`src/rtl/sdram_burst_arbiter.sv`:
```
// Round-robin scheduler for two write and two read FIFO ports in front of an SDRAM
// controller. It tracks a wrapping burst address per port and steers ack/data via wr_sel/rd_sel.
module sdram_burst_arbiter #(
    parameter int ADDR_W = 24,
    parameter int LEN_W  = 10,
    parameter int CNT_W  = 11
) (
    input  logic                  sys_clk,
    input  logic                  sys_rst_n,
    input  logic                  sdram_init_done,
    input  logic [CNT_W-1:0]      wr_fifo_num_0,
    input  logic [CNT_W-1:0]      wr_fifo_num_1,
    input  logic [CNT_W-1:0]      rd_fifo_num_0,
    input  logic [CNT_W-1:0]      rd_fifo_num_1,
    input  logic [4*ADDR_W-1:0]   port_b_addr,
    input  logic [4*ADDR_W-1:0]   port_e_addr,
    input  logic [3:0]            addr_rst,
    input  logic [LEN_W-1:0]      wr_burst_len,
    input  logic [LEN_W-1:0]      rd_burst_len,
    input  logic                  sdram_read_valid,
    input  logic                  sdram_wr_ack,
    input  logic                  sdram_rd_ack,
    output logic                  sdram_wr_req,
    output logic [ADDR_W-1:0]     sdram_wr_addr,
    output logic                  sdram_rd_req,
    output logic [ADDR_W-1:0]     sdram_rd_addr,
    output logic                  wr_sel,
    output logic                  rd_sel,
    output logic [1:0]            grant_id
);
    localparam int CMP_W = (CNT_W > LEN_W) ? CNT_W : LEN_W;
    localparam int NXT_W = ADDR_W + 1;
    localparam int END_W = ADDR_W + 2;

    typedef enum logic [2:0] {
        S_IDLE,
        S_ARB,
        S_WR_KEEP,
        S_WR_DONE,
        S_RD_KEEP,
        S_RD_DONE
    } state_t;

    state_t            state_q, state_d;
    logic [ADDR_W-1:0] ptr_q [4];
    logic [ADDR_W-1:0] ptr_d [4];
    logic [3:0]        pend_q, pend_d;
    logic [1:0]        last_grant_q, last_grant_d;
    logic [1:0]        grant_id_q, grant_id_d;
    logic              wr_req_q, wr_req_d;
    logic              rd_req_q, rd_req_d;
    logic [ADDR_W-1:0] wr_addr_q, wr_addr_d;
    logic [ADDR_W-1:0] rd_addr_q, rd_addr_d;
    logic              wr_sel_q, wr_sel_d;
    logic              rd_sel_q, rd_sel_d;
    logic              wr_ack_q, rd_ack_q;

    logic [ADDR_W-1:0] b_addr [4];
    logic [ADDR_W-1:0] e_addr [4];
    logic [CNT_W-1:0]  fifo_num [4];
    logic [3:0]        elig;

    assign fifo_num[0] = wr_fifo_num_0;
    assign fifo_num[1] = wr_fifo_num_1;
    assign fifo_num[2] = rd_fifo_num_0;
    assign fifo_num[3] = rd_fifo_num_1;

    genvar gi;
    generate
        for (gi = 0; gi < 4; gi++) begin : g_port
            assign b_addr[gi] = port_b_addr[gi*ADDR_W +: ADDR_W];
            assign e_addr[gi] = port_e_addr[gi*ADDR_W +: ADDR_W];
            if (gi < 2) begin : g_wr
                // A write burst is worth issuing only once a full burst of data is buffered.
                assign elig[gi] = (wr_burst_len != '0) &&
                                  (CMP_W'(fifo_num[gi]) >= CMP_W'(wr_burst_len));
            end else begin : g_rd
                assign elig[gi] = sdram_read_valid && (rd_burst_len != '0) &&
                                  (CMP_W'(fifo_num[gi]) < CMP_W'(rd_burst_len));
            end
        end
    endgenerate

    logic       win_found;
    logic [1:0] win_idx;
    logic [1:0] cand;

    always_comb begin
        win_found = 1'b0;
        win_idx   = '0;
        cand      = '0;
        for (int k = 1; k <= 4; k++) begin
            cand = last_grant_q + 2'(k);
            if (!win_found && elig[cand]) begin
                win_found = 1'b1;
                win_idx   = cand;
            end
        end
    end

    logic [LEN_W-1:0]  act_len;
    logic [NXT_W-1:0]  nxt;
    logic [END_W-1:0]  nxt_end;
    logic [ADDR_W-1:0] adv_ptr;

    // Wrap early if the following burst would run past the region end.
    always_comb begin
        act_len = (state_q == S_WR_DONE) ? wr_burst_len : rd_burst_len;
        nxt     = NXT_W'(ptr_q[last_grant_q]) + NXT_W'(act_len);
        nxt_end = END_W'(nxt) + END_W'(act_len);
        adv_ptr = (nxt_end > END_W'(e_addr[last_grant_q])) ? b_addr[last_grant_q]
                                                           : nxt[ADDR_W-1:0];
    end

    logic burst_active;
    assign burst_active = (state_q == S_WR_KEEP) || (state_q == S_WR_DONE) ||
                          (state_q == S_RD_KEEP) || (state_q == S_RD_DONE);

    always_comb begin
        state_d      = state_q;
        pend_d       = pend_q;
        last_grant_d = last_grant_q;
        grant_id_d   = grant_id_q;
        wr_req_d     = wr_req_q;
        rd_req_d     = rd_req_q;
        wr_addr_d    = wr_addr_q;
        rd_addr_d    = rd_addr_q;
        wr_sel_d     = wr_sel_q;
        rd_sel_d     = rd_sel_q;
        for (int i = 0; i < 4; i++) begin
            ptr_d[i] = ptr_q[i];
        end

        // The port owning the current burst defers its reload until the burst retires.
        for (int i = 0; i < 4; i++) begin
            if (addr_rst[i]) begin
                if (burst_active && (last_grant_q == 2'(i))) begin
                    pend_d[i] = 1'b1;
                end else begin
                    ptr_d[i] = b_addr[i];
                end
            end
        end

        case (state_q)
            S_IDLE: begin
                wr_req_d = 1'b0;
                rd_req_d = 1'b0;
                pend_d   = '0;
                for (int i = 0; i < 4; i++) begin
                    ptr_d[i] = b_addr[i];
                end
                if (sdram_init_done) begin
                    state_d = S_ARB;
                end
            end
            S_ARB: begin
                wr_req_d = 1'b0;
                rd_req_d = 1'b0;
                if (win_found) begin
                    last_grant_d = win_idx;
                    grant_id_d   = win_idx;
                    if (!win_idx[1]) begin
                        wr_addr_d = ptr_q[win_idx];
                        wr_sel_d  = win_idx[0];
                        wr_req_d  = 1'b1;
                        state_d   = S_WR_KEEP;
                    end else begin
                        rd_addr_d = ptr_q[win_idx];
                        rd_sel_d  = win_idx[0];
                        rd_req_d  = 1'b1;
                        state_d   = S_RD_KEEP;
                    end
                end
            end
            S_WR_KEEP: begin
                if (sdram_wr_ack) begin
                    wr_req_d = 1'b0;
                end
                if (wr_ack_q && !sdram_wr_ack) begin
                    state_d = S_WR_DONE;
                end
            end
            S_RD_KEEP: begin
                if (sdram_rd_ack) begin
                    rd_req_d = 1'b0;
                end
                if (rd_ack_q && !sdram_rd_ack) begin
                    state_d = S_RD_DONE;
                end
            end
            S_WR_DONE, S_RD_DONE: begin
                ptr_d[last_grant_q]  = (pend_q[last_grant_q] || addr_rst[last_grant_q]) ?
                                       b_addr[last_grant_q] : adv_ptr;
                pend_d[last_grant_q] = 1'b0;
                state_d              = S_ARB;
            end
            default: begin
                state_d  = S_IDLE;
                wr_req_d = 1'b0;
                rd_req_d = 1'b0;
            end
        endcase
    end

    always_ff @(posedge sys_clk or negedge sys_rst_n) begin
        if (!sys_rst_n) begin
            state_q      <= S_IDLE;
            pend_q       <= '0;
            last_grant_q <= 2'd3;
            grant_id_q   <= '0;
            wr_req_q     <= 1'b0;
            rd_req_q     <= 1'b0;
            wr_addr_q    <= '0;
            rd_addr_q    <= '0;
            wr_sel_q     <= 1'b0;
            rd_sel_q     <= 1'b0;
            wr_ack_q     <= 1'b0;
            rd_ack_q     <= 1'b0;
            for (int i = 0; i < 4; i++) begin
                ptr_q[i] <= '0;
            end
        end else begin
            state_q      <= state_d;
            pend_q       <= pend_d;
            last_grant_q <= last_grant_d;
            grant_id_q   <= grant_id_d;
            wr_req_q     <= wr_req_d;
            rd_req_q     <= rd_req_d;
            wr_addr_q    <= wr_addr_d;
            rd_addr_q    <= rd_addr_d;
            wr_sel_q     <= wr_sel_d;
            rd_sel_q     <= rd_sel_d;
            wr_ack_q     <= sdram_wr_ack;
            rd_ack_q     <= sdram_rd_ack;
            for (int i = 0; i < 4; i++) begin
                ptr_q[i] <= ptr_d[i];
            end
        end
    end

    assign sdram_wr_req  = wr_req_q;
    assign sdram_rd_req  = rd_req_q;
    assign sdram_wr_addr = wr_addr_q;
    assign sdram_rd_addr = rd_addr_q;
    assign wr_sel        = wr_sel_q;
    assign rd_sel        = rd_sel_q;
    assign grant_id      = grant_id_q;

endmodule

```
`config.mk`:
```
export PLATFORM = asap7
export DESIGN_NAME = sdram_burst_arbiter
export DESIGN_NICKNAME = d
export VERILOG_FILES = /design/src/rtl/sdram_burst_arbiter.sv
export SDC_FILE = /design/constraint.sdc
export NUM_CORES = 1
export LEC_CHECK = 0
export BUFFER_PORTS_ARGS = -buffer_cell BUFx2_ASAP7_75t_R
export CAP_MARGIN = 20
export CORE_MARGIN = 1
export CORE_UTILIZATION = 25
export CORNER = BC
export DETAILED_ROUTE_END_ITERATION = 10
export SLEW_MARGIN = 10
export SYNTH_ARGS = -nofsm -noshare
export SYNTH_HDL_FRONTEND = slang
export SYNTH_SLANG_ARGS = --single-unit
```
`constraint.sdc`:
```
# times in ps, capacitances in fF
create_clock -name sys_clk -period 810 [get_ports sys_clk]
set_input_delay 81 -clock sys_clk [delete_from_list [all_inputs] [get_ports sys_clk]]
set_output_delay 81 -clock sys_clk [all_outputs]
set_load 0.5 [all_outputs]
```
; ---- Word-level counts from Yosys, hierarchy flattened
; Index checks and enable logic that the tools add are counted.
[classes]
n_addsub = 5
order_cmp = 13
eq_ne = 14
mux = 72
bitwise = 7
n_reduce_logical = 38
[ops]
columns = cell, count
row1 = 2-to-1 mux 24 bit, 19
row2 = binary-select mux 24 bit (select 2 bit), 4
row3 = one-hot mux 96 bit (2 select lines), 1
row4 = bitwise mux 96 bit, 1
row5 = demux 24 bit (select 2 bit), 1
row6 = adder 25 x 10 -> 26 bit, 1
row7 = greater-than comparator 26 x 24 -> 1 bit, 1
row8 = adder 24 x 10 -> 25 bit, 1
row9 = 2-to-1 mux 1 bit, 25
row10 = >= comparator 11 x 10 -> 1 bit, 2
row11 = < comparator 11 x 10 -> 1 bit, 2
row12 = nonzero test 10 bit, 2
row13 = logical AND 1 bit, 16
row14 = 2-to-1 mux 3 bit, 5
row15 = one-hot mux 3 bit (5 select lines), 1
row16 = binary-select mux 1 bit (select 2 bit), 6
row17 = < comparator 2 x 3 -> 1 bit (second input constant), 4
row18 = 2-to-1 mux 10 bit, 1
row19 = 2-to-1 mux 2 bit, 4
row20 = inequality test 2 bit (second input constant), 4
row21 = one-hot mux 4 bit (2 select lines), 1
row22 = equality test 3 x 2 -> 1 bit (second input constant), 2
row23 = equality test 3 bit (second input constant), 2
row24 = >= comparator 3 bit (second input constant), 2
row25 = 23 further kinds, 41
[totals]
regBits = 161
inputBits = 266
output_inout_bits = 54
word_cells = 165

; ---- Logic depth before layout (Yosys ltp)
; Gate-level depths: netlist of run 1.
[logic_depth]
ltp_word = 19
depth_mapped = 30

; ---- Worst setup path after synthesis of run 1
; Ideal clock, no wire load.
[synth_path]
path_type = flip-flop to flip-flop
from = reg last_grant_q[1]
to = reg ptr_q[43] (netlist bit)
setup_time_ps = 14.8
t_arrival_ps = 601.3
required_time_ps = 795.2
path_slack_ps = 194.0
stages_incl_launch_ff = 30
path_cell_list = DFFASRHQNx1 BUFx6f INVx8 BUFx12f BUFx12f AO211x2 NAND2x1 INVx1 FAx1 INVx1 AO21x1 AND4x1 OA31x2 OA211x2 OR2x2 BUFx3 AND3x1 AO32x1 BUFx6f AND3x1 XOR2x2 AO211x2 OR4x1 OR4x1 AO31x2 BUFx6f NAND2x2 BUFx6f AO21x1 AO222x2
[synth_rtl]
columns = item, line
row1 = from (decl), 48  ; logic [1:0] last_grant_q, last_grant_d;
row2 = from (signal assigned), 226  ; last_grant_q <= last_grant_d;
row3 = "to (signal, indexed assignment)", 237  ; ptr_q[i] <= ptr_d[i];
row4 = to (decl), 45  ; logic [ADDR_W-1:0] ptr_q [4];

==> qor.yml, run 1 <==
worstHoldPathType: "input port to flop"
grt_pass1_vias: 20400
synth-adder-area-share: 0.0265
synth_area_um2: 265
worst_pin_slew_ps: 314
first_pass_iters: 4
slew_violations: 0
port_buffers: 319
yosysMostFrequentCell: "AO21x1"
cts.sinks: 161
grt_usage: 0.0912
crit_path_max_fanout: 43
n_antenna_cell: 0
hold_slack_ps: 17.8
remaining_drc_errors: 0
synth-xor-area-share: 0.0321
synth_top_area_cell: "DFFASRHQNx1"
ys_ff_latch: 161
clk_latency_ps: 63
rsz0062_at_grt: "no"
boundaryPins: 320
relSlewSlack: 0.0178
setup_tns_ps: 0
max_clock_freq_mhz: 1280
synthTopCellsByCount: "306 x AO21x1, 232 x NAND2x1, 222 x INVx1, 161 x DFFASRHQNx1, 157 x OA211x2"
multi_input_area_um2: 180
cts.hold.buffers_added: 0
core_mm2: 0.00105
period_share: 0.965
die_area_mm2: 0.00119
synth_top_cells_by_area: "DFFASRHQNx1 23%, AO21x1 10%, NAND2x1 7.7%"
ys_seq_area_frac: 0.230
start_util: 0.252
dp_hpwl_um: 7150
post-route-min-period_ps: 781
die_w_um: 34.6
arrival_ps: 827
detail-route-antenna-nets: 0
synthSimpleGateAreaFrac: 0.228
vias_per_cell: 8.19
grt.overflow.total: 0
synth_cells: 2181
clock_path_buffers: 2
gp_congestion: 0.594
async_flop_share: 1.00
yosysWarnings: 1
cts-root-buf: "BUFx8"
m3_length_um: 4580
num_vias: 23400
synth_top_area_share: 0.230
synth_compound_area_frac: 0.393
wl_m2_um: 3360
final_util: 0.285
cts_setup_buffers: 0
required_ps: 855
cp-start-kind: "flop"
end_kind: "flop"
rows: 120
dr.first_iter.drc_count: 576
hold_violations: 0
avgSynthCellArea_um2: 0.121
ys_types: 55
grt_max_degree: 119
grt_pass1_wl_um: 13100
status: "complete, no violations"
clkTransAtPathRegs_ps: 12
ff_latch_area_um2: 61.0
drt_wl_total_um: 9380
clock_skew_ps: 6.43
htreeDepth: 4
fillCellCount: 4885
cts_tree: "built"
synth_comb_area_leader: "compound AO/OA/AOI/OAI gates"
routed-wl-m4_um: 1070
drive_above_1_share: 0.432
finalSetupViolCount: 0
num-nets-final: 2807
drv_cap: 0
synth_ff_type: "DFFASRHQNx1"
synthToLayoutAreaGrowth_pct: 13.4
wire_per_inst_um: 3.29
worstSetupPathType: "flop to flop"
cts_resized: 0
cts_buffers: 17
die_h_um: 34.6
[area by class of cell]
class / count / share of cell area
Sequential cell: 161 / 0.203
Clock inverter: 10 / 0.00369
Timing Repair Buffer: 342 / 0.0867
Inverter: 228 / 0.0340
Tap cell: 301 / 0.0292
Tie cell: 161 / 0.0234
Clock buffer: 21 / 0.0200
Multi-Input combinational cell: 1629 / 0.600
[state kept, by name, indices dropped and copies added, names as in the netlist]
register       count
state_q            3
rd_sel             1
sdram_wr_addr     24
sdram_wr_req       1
rd_ack_q           1
pend_q             4
sdram_rd_addr     24
sdram_rd_req       1
wr_ack_q           1
ptr_q             96
grant_id           2
last_grant_q       2
wr_sel             1
[layout by cell type, fill, tap and decap left out, drive strengths merged, types with 33 or more instances in the layout]
master,n
BUF,363
AO21,310
INV,237
NAND2,233
DFFASRHQN,161
TIEHI,161
OA211,157
AND2,139
OA21,134
AND3,66
OR2,57
MAJ,52
OA31,52
XNOR2,43
NOR2,40
AND4,34
OR3,34
AO211,33
[worst max-delay path, stage by stage (launching register included)]
cell and delay [ps]:
DFFASRHQNx1 60, BUFx3 44, AND2x2 31, AO211x2 22, NAND2x1 13, INVx1 13
FAx1 18, INVx1 23, AOI21x1 14, OR4x1 25, AO31x2 32, AOI22x1 23
XNOR2x1 36, AND3x1 21, AO32x1 55, BUFx3 38, AO21x1 23, AO32x1 32
OR3x1 26, OR4x1 36, AO31x2 37, NAND2x2 62, AO21x1 27, AO221x1 21
[path summary, 6_finish.rpt]
kind / from / to / slack, ps / cells past startpoint
worst min-delay path: sdram_rd_ack / rd_ack_q / 18 / 1
worst max-delay path: last_grant_q[1] / ptr_q[50] / 29 / 23
worst max register to register: last_grant_q[1] / ptr_q[50] / 29 / 23
max in group asynchronous: sys_rst_n / sdram_rd_addr[14] / 648 / 3
worst min register to register: grant_id[1] / grant_id[1] / 40 / 1
min in group asynchronous: sys_rst_n / sdram_rd_addr[0] / 31 / 1
[cells by family (layout without fill, tap and decap cells)]
| family | Yosys count | after routing |
|---|---|---|
| adder cells (fa/ha/maj) | 53 | 53 |
| flip-flops | 161 | 161 |
| AO/OA/AOI/OAI | 862 | 862 |
| XOR/XNOR | 53 | 53 |
| AND/OR/NAND/NOR | 661 | 661 |
| buffers and inverters | 390 | 601 |
| other | 1 | 161 |
[layer usage]
| metal | GRT usage | vias up |
|---|---|---|
| M1 | - | 8355 |
| M2 | 0.202 | 13100 |
| M3 | 0.188 | 1649 |
| M4 | 0.0317 | 279 |
| M5 | 0.0223 | 2 |
| M6 | 0 | 0 |
| M7 | 0 | - |
[metrics by stage]
stage	area, um^2	instances	setup WS (ps)
after detailed placement	293	2820	54.2
after CTS	300	2851	50.2
final	300	2853	28.7
after global routing	300	2853	17.7
after global placement	293	2820	60.4
after floorplan	272	2341	194
Power of run 1 is not shown: default switching activity piles up to over one toggle a cycle in this logic, so the estimate is an artifact.
==> inputs of run 2 (changes only) <==
--- a/config.mk
+++ b/config.mk
@@ -7,10 +7,12 @@
 export LEC_CHECK = 0
 export BUFFER_PORTS_ARGS = -buffer_cell BUFx2_ASAP7_75t_R
 export CAP_MARGIN = 20
+export CORE_ASPECT_RATIO = 0.9
 export CORE_MARGIN = 1
-export CORE_UTILIZATION = 25
+export CORE_UTILIZATION = 45
 export CORNER = BC
 export DETAILED_ROUTE_END_ITERATION = 10
+export PLACE_DENSITY = 0.67
 export SLEW_MARGIN = 10
 export SYNTH_ARGS = -nofsm -noshare
 export SYNTH_HDL_FRONTEND = slang
==> qor.yml, run 2 (synthesis results as in run 1) <==
dp_hpwl_um: 6400
period_share: 0.929
num_vias: 23900
slew_violations: 44
core_um2: 579
detail-route-antenna-nets: 0
crit_path_max_fanout: 69
cts.sinks: 161
die_area_um2: 690
cts_resized: 0
max_stage_delay_ps: 60
hold_violations: 0
worst_pin_slew_ps: 368
grt_max_degree: 104
relSlewSlack: -0.151
cts_buffers: 17
cp-start-kind: "flop"
num-nets-final: 2804
die_w_um: 27.6
gp_congestion: 0.628
cts_setup_buffers: 0
r2r-end: "ptr_q[36]"
port_buffers: 319
place_area_um2: 290
status: "finished with violations"
post-route-min-period_ps: 753
dr.first_iter.drc_count: 610
required_ps: 854
ff2ff_path_depth: 24
final_cell_area_um2: 299
multi_input_area_um2: 180
final_cell_mix: "318 x BUFx2, 306 x AO21x1, 231 x NAND2x1"
die_h_um: 25.0
first_pass_iters: 6
final_common_cell: "BUFx2"
top_register: "ptr_q"
worstHoldPathType: "input port to flop"
grt_pass1_vias: 21000
cts-root-buf: "BUFx8"
n_antenna_cell: 0
failed_checks: "slew limit"
worstSetupPathType: "flop to flop"
finalSetupViolCount: 0
htreeDepth: 4
startpoint: "last_grant_q[1]"
remaining_drc_errors: 0
grt_pass1_wl_um: 12300
clkTransAtPathRegs_ps: 14
end_kind: "flop"
start_util: 0.457
drive_above_1_share: 0.432
drt_wl_total_um: 8610
ff_latch_area_um2: 61.0
grt_usage: 0.145
cpMostUsedCell: "OR4x1"
cts_tree: "built"
worstPathCellList: "BUFx6f -> AND2x2 -> AO211x2 -> NAND2x1 -> INVx1 -> FAx1 -> INVx1 -> AOI21x1 -> OR4x1 -> AO31x2 -> AOI22x1 -> XNOR2x1 -> AND3x1 -> AO32x1 -> BUFx3 -> AND3x1 -> XOR2x2 -> AO211x2 -> OR4x1 -> OR4x1 -> AO31x2 -> NAND2x2 -> AO21x1 -> AO222x2"
synthToLayoutAreaGrowth_pct: 13.0
wire_per_inst_um: 3.12
largest_reg_flops: 96
clk_latency_ps: 63
endpoint: "ptr_q[36]"
grt.overflow.total: 0
r2r_setup_slack_ps: 57
clock_path_buffers: 2
drv_cap: 0
rsz0062_at_grt: "no"
boundaryPins: 320
vias_per_cell: 8.67
rows: 84
fillCellCount: 3110
r2r_start: "last_grant_q[1]"
clock_skew_ps: 7.46
cts.hold.buffers_added: 0
arrival_ps: 796
cp_slowest_cell: "DFFASRHQNx1"
max_clock_freq_mhz: 1330
setup_tns_ps: 0
==> run 2: how the worst min path moves through the flow <==
stage,from,end,slack [ps],cells after the start
2_1_floorplan,grant_id[0],grant_id[0],38,1
3_3_place_gp,grant_id[1],grant_id[1],40,1
3_5_place_dp,grant_id[1],grant_id[1],40,1
4_1_cts,sdram_rd_ack,rd_ack_q,16,1
5_1_grt,sdram_rd_ack,rd_ack_q,15,1
6_report,sdram_rd_ack,rd_ack_q,18,1
==> run 2: metrics by stage <==
| step | setup WS [ps] | hold WS [ps] | cells | util |
|---|---|---|---|---|
| 2_1_floorplan | 194 | 38.2 | 2341 | - |
| 6_report | 57.3 | 17.8 | 2761 | 0.517 |
| 4_1_cts | 79.4 | 16.3 | 2761 | 0.517 |
| 5_1_grt | 41.5 | 15.5 | 2761 | 0.517 |
| 3_5_place_dp | 83.7 | 40.0 | 2729 | 0.500 |
| 3_3_place_gp | 92.6 | 39.8 | 2729 | 0.500 |
==> run 2: routing by layer <==
layer	up-vias	global-route usage	routed length [um]
M1	8350	-	-
M2	13100	0.319	2850
M3	2211	0.297	4140
M4	283	0.0493	1250
M5	2	0.0395	369
M6	0	0	0
M7	-	0	0
==> run 2: final cells by class <==
type,count,area share
multi-input combinational,1629,0.602
sequential,161,0.204
timing repair buffer,339,0.0846
inverter,228,0.0341
tie,161,0.0235
tap,211,0.0206
clock buffer,18,0.0185
clock inverter,14,0.0130
==> run 2: worst max-delay path: cells and delay by family (launching register included) <==
family          cells  cell delay (ps)
buf+inv             4              105
flops               1               60
fa+ha+maj           1               19
compound gates      9              205
simple gates        8              242
xor+xnor            2               62
Power of run 2 is left out for the same reason.
==> inputs of run 3 (changes only) <==
--- a/config.mk
+++ b/config.mk
@@ -8,7 +8,7 @@
 export BUFFER_PORTS_ARGS = -buffer_cell BUFx2_ASAP7_75t_R
 export CAP_MARGIN = 20
 export CORE_ASPECT_RATIO = 0.9
-export CORE_MARGIN = 1
+export CORE_MARGIN = 3
 export CORE_UTILIZATION = 45
 export CORNER = BC
 export DETAILED_ROUTE_END_ITERATION = 10
==> qor.yml, run 3 (synthesis results as in run 1) <==
cp-start-kind: "flop"
status: "complete, no violations"
wire_per_inst_um: 3.32
hold_violations: 0
cts_tree: "built"
finalSetupViolCount: 0
clk_latency_ps: 62
htreeDepth: 4
worstHoldPathType: "input port to flop"
gp_congestion: 0.640
clock_path_buffers: 2
clock_skew_ps: 6.22
vias_per_cell: 8.62
relSlewSlack: 0.304
remaining_drc_errors: 0
num-nets-final: 2805
n_antenna_cell: 0
cp_slowest_cell: "NAND2x2"
boundaryPins: 320
max_stage_delay_ps: 66
rows: 84
cts.sinks: 161
fillCellCount: 3207
path_delay_family: "compound AO/OA/AOI/OAI gates"
period_share: 0.973
grt_max_degree: 122
setup_tns_ps: 0
largest_reg_flops: 96
final_cell_mix: "319 x BUFx2, 306 x AO21x1, 231 x NAND2x1"
detail-route-antenna-nets: 0
m3_length_um: 4210
drive_above_1_share: 0.432
synthToLayoutAreaGrowth_pct: 12.3
worst_pin_slew_ps: 223
cts_buffers: 17
worstSetupPathType: "flop to flop"
pre_cts_slack_ps: 55.4
core_um2: 579
arrival_ps: 832
required_ps: 854
ff_latch_area_um2: 61.0
dr.first_iter.drc_count: 621
die_area_um2: 916
clkTransAtPathRegs_ps: 13
slew_violations: 0
num_vias: 23800
place_area_um2: 290
dp_hpwl_um: 6990
cts_resized: 0
place_inst: 2729
grt.overflow.total: 0
grt_pass1_vias: 20900
drt_wl_total_um: 9160
rsz0062_at_grt: "no"
final_cell_area_um2: 297
die_w_um: 31.6
top_register: "ptr_q"
first_pass_iters: 4
crit_path_max_fanout: 45
worstPathCellList: "BUFx6f -> INVx8 -> BUFx3 -> AO211x2 -> AO221x1 -> AO22x1 -> OA31x2 -> XNOR2x2 -> OA21x2 -> AOI22x1 -> AO32x1 -> BUFx3 -> AND4x1 -> OR3x1 -> AO211x2 -> OR4x1 -> OR4x1 -> AO31x2 -> NAND2x2 -> AO21x1 -> AO221x1"
max_clock_freq_mhz: 1270
cts.hold.buffers_added: 0
cts-root-buf: "BUFx8"
fin_cells: 2761
grt_usage: 0.115
die_h_um: 29.0
cts_setup_buffers: 0
grt_pass1_wl_um: 13000
wl_m2_um: 2830
start_util: 0.457
drv_cap: 0
layout_setup_ws_ps: 21.6
port_buffers: 319
path_buf_inv: 4
post-route-min-period_ps: 788
multi_input_area_um2: 180
end_kind: "flop"
routed-wl-m4_um: 1510
final_common_cell: "BUFx2"
==> run 3: layer usage <==
metal | global-route usage | part of all wire
M5 | 0.0453 | 0.066
M2 | 0.235 | 0.31
M7 | 0 | 0
M4 | 0.0577 | 0.16
M6 | 0 | 0
M3 | 0.225 | 0.46
==> run 3: metrics by stage <==
step | utilization | hold WS (ps)
3_3_place_gp | 0.500 | 39.9
3_5_place_dp | 0.500 | 40.0
4_1_cts | 0.513 | 16.4
5_1_grt | 0.513 | 17.8
2_1_floorplan | - | 38.2
6_report | 0.513 | 18.9
==> run 3: final cells by class <==
type / count / share of cell area
inverters: 228 / 0.0344
tie cells: 161 / 0.0237
well taps: 211 / 0.0207
clock inverters: 9 / 0.00353
repair buffers: 340 / 0.0860
clock buffers: 22 / 0.0210
multi-input cells: 1629 / 0.606
flip-flops and latches: 161 / 0.205
==> run 3: worst paths after layout <==
path,slack (ps),startpoint,to,depth (start not counted)
min reg2reg,40,grant_id[1],grant_id[1],1
max in group asynchronous,616,sys_rst_n,last_grant_q[0],2
max,22,last_grant_q[1],ptr_q[28],21
min in group asynchronous,28,sys_rst_n,ptr_q[79],1
max reg2reg,22,last_grant_q[1],ptr_q[28],21
min,19,sdram_rd_ack,rd_ack_q,1
Power of run 3 is left out for the same reason.
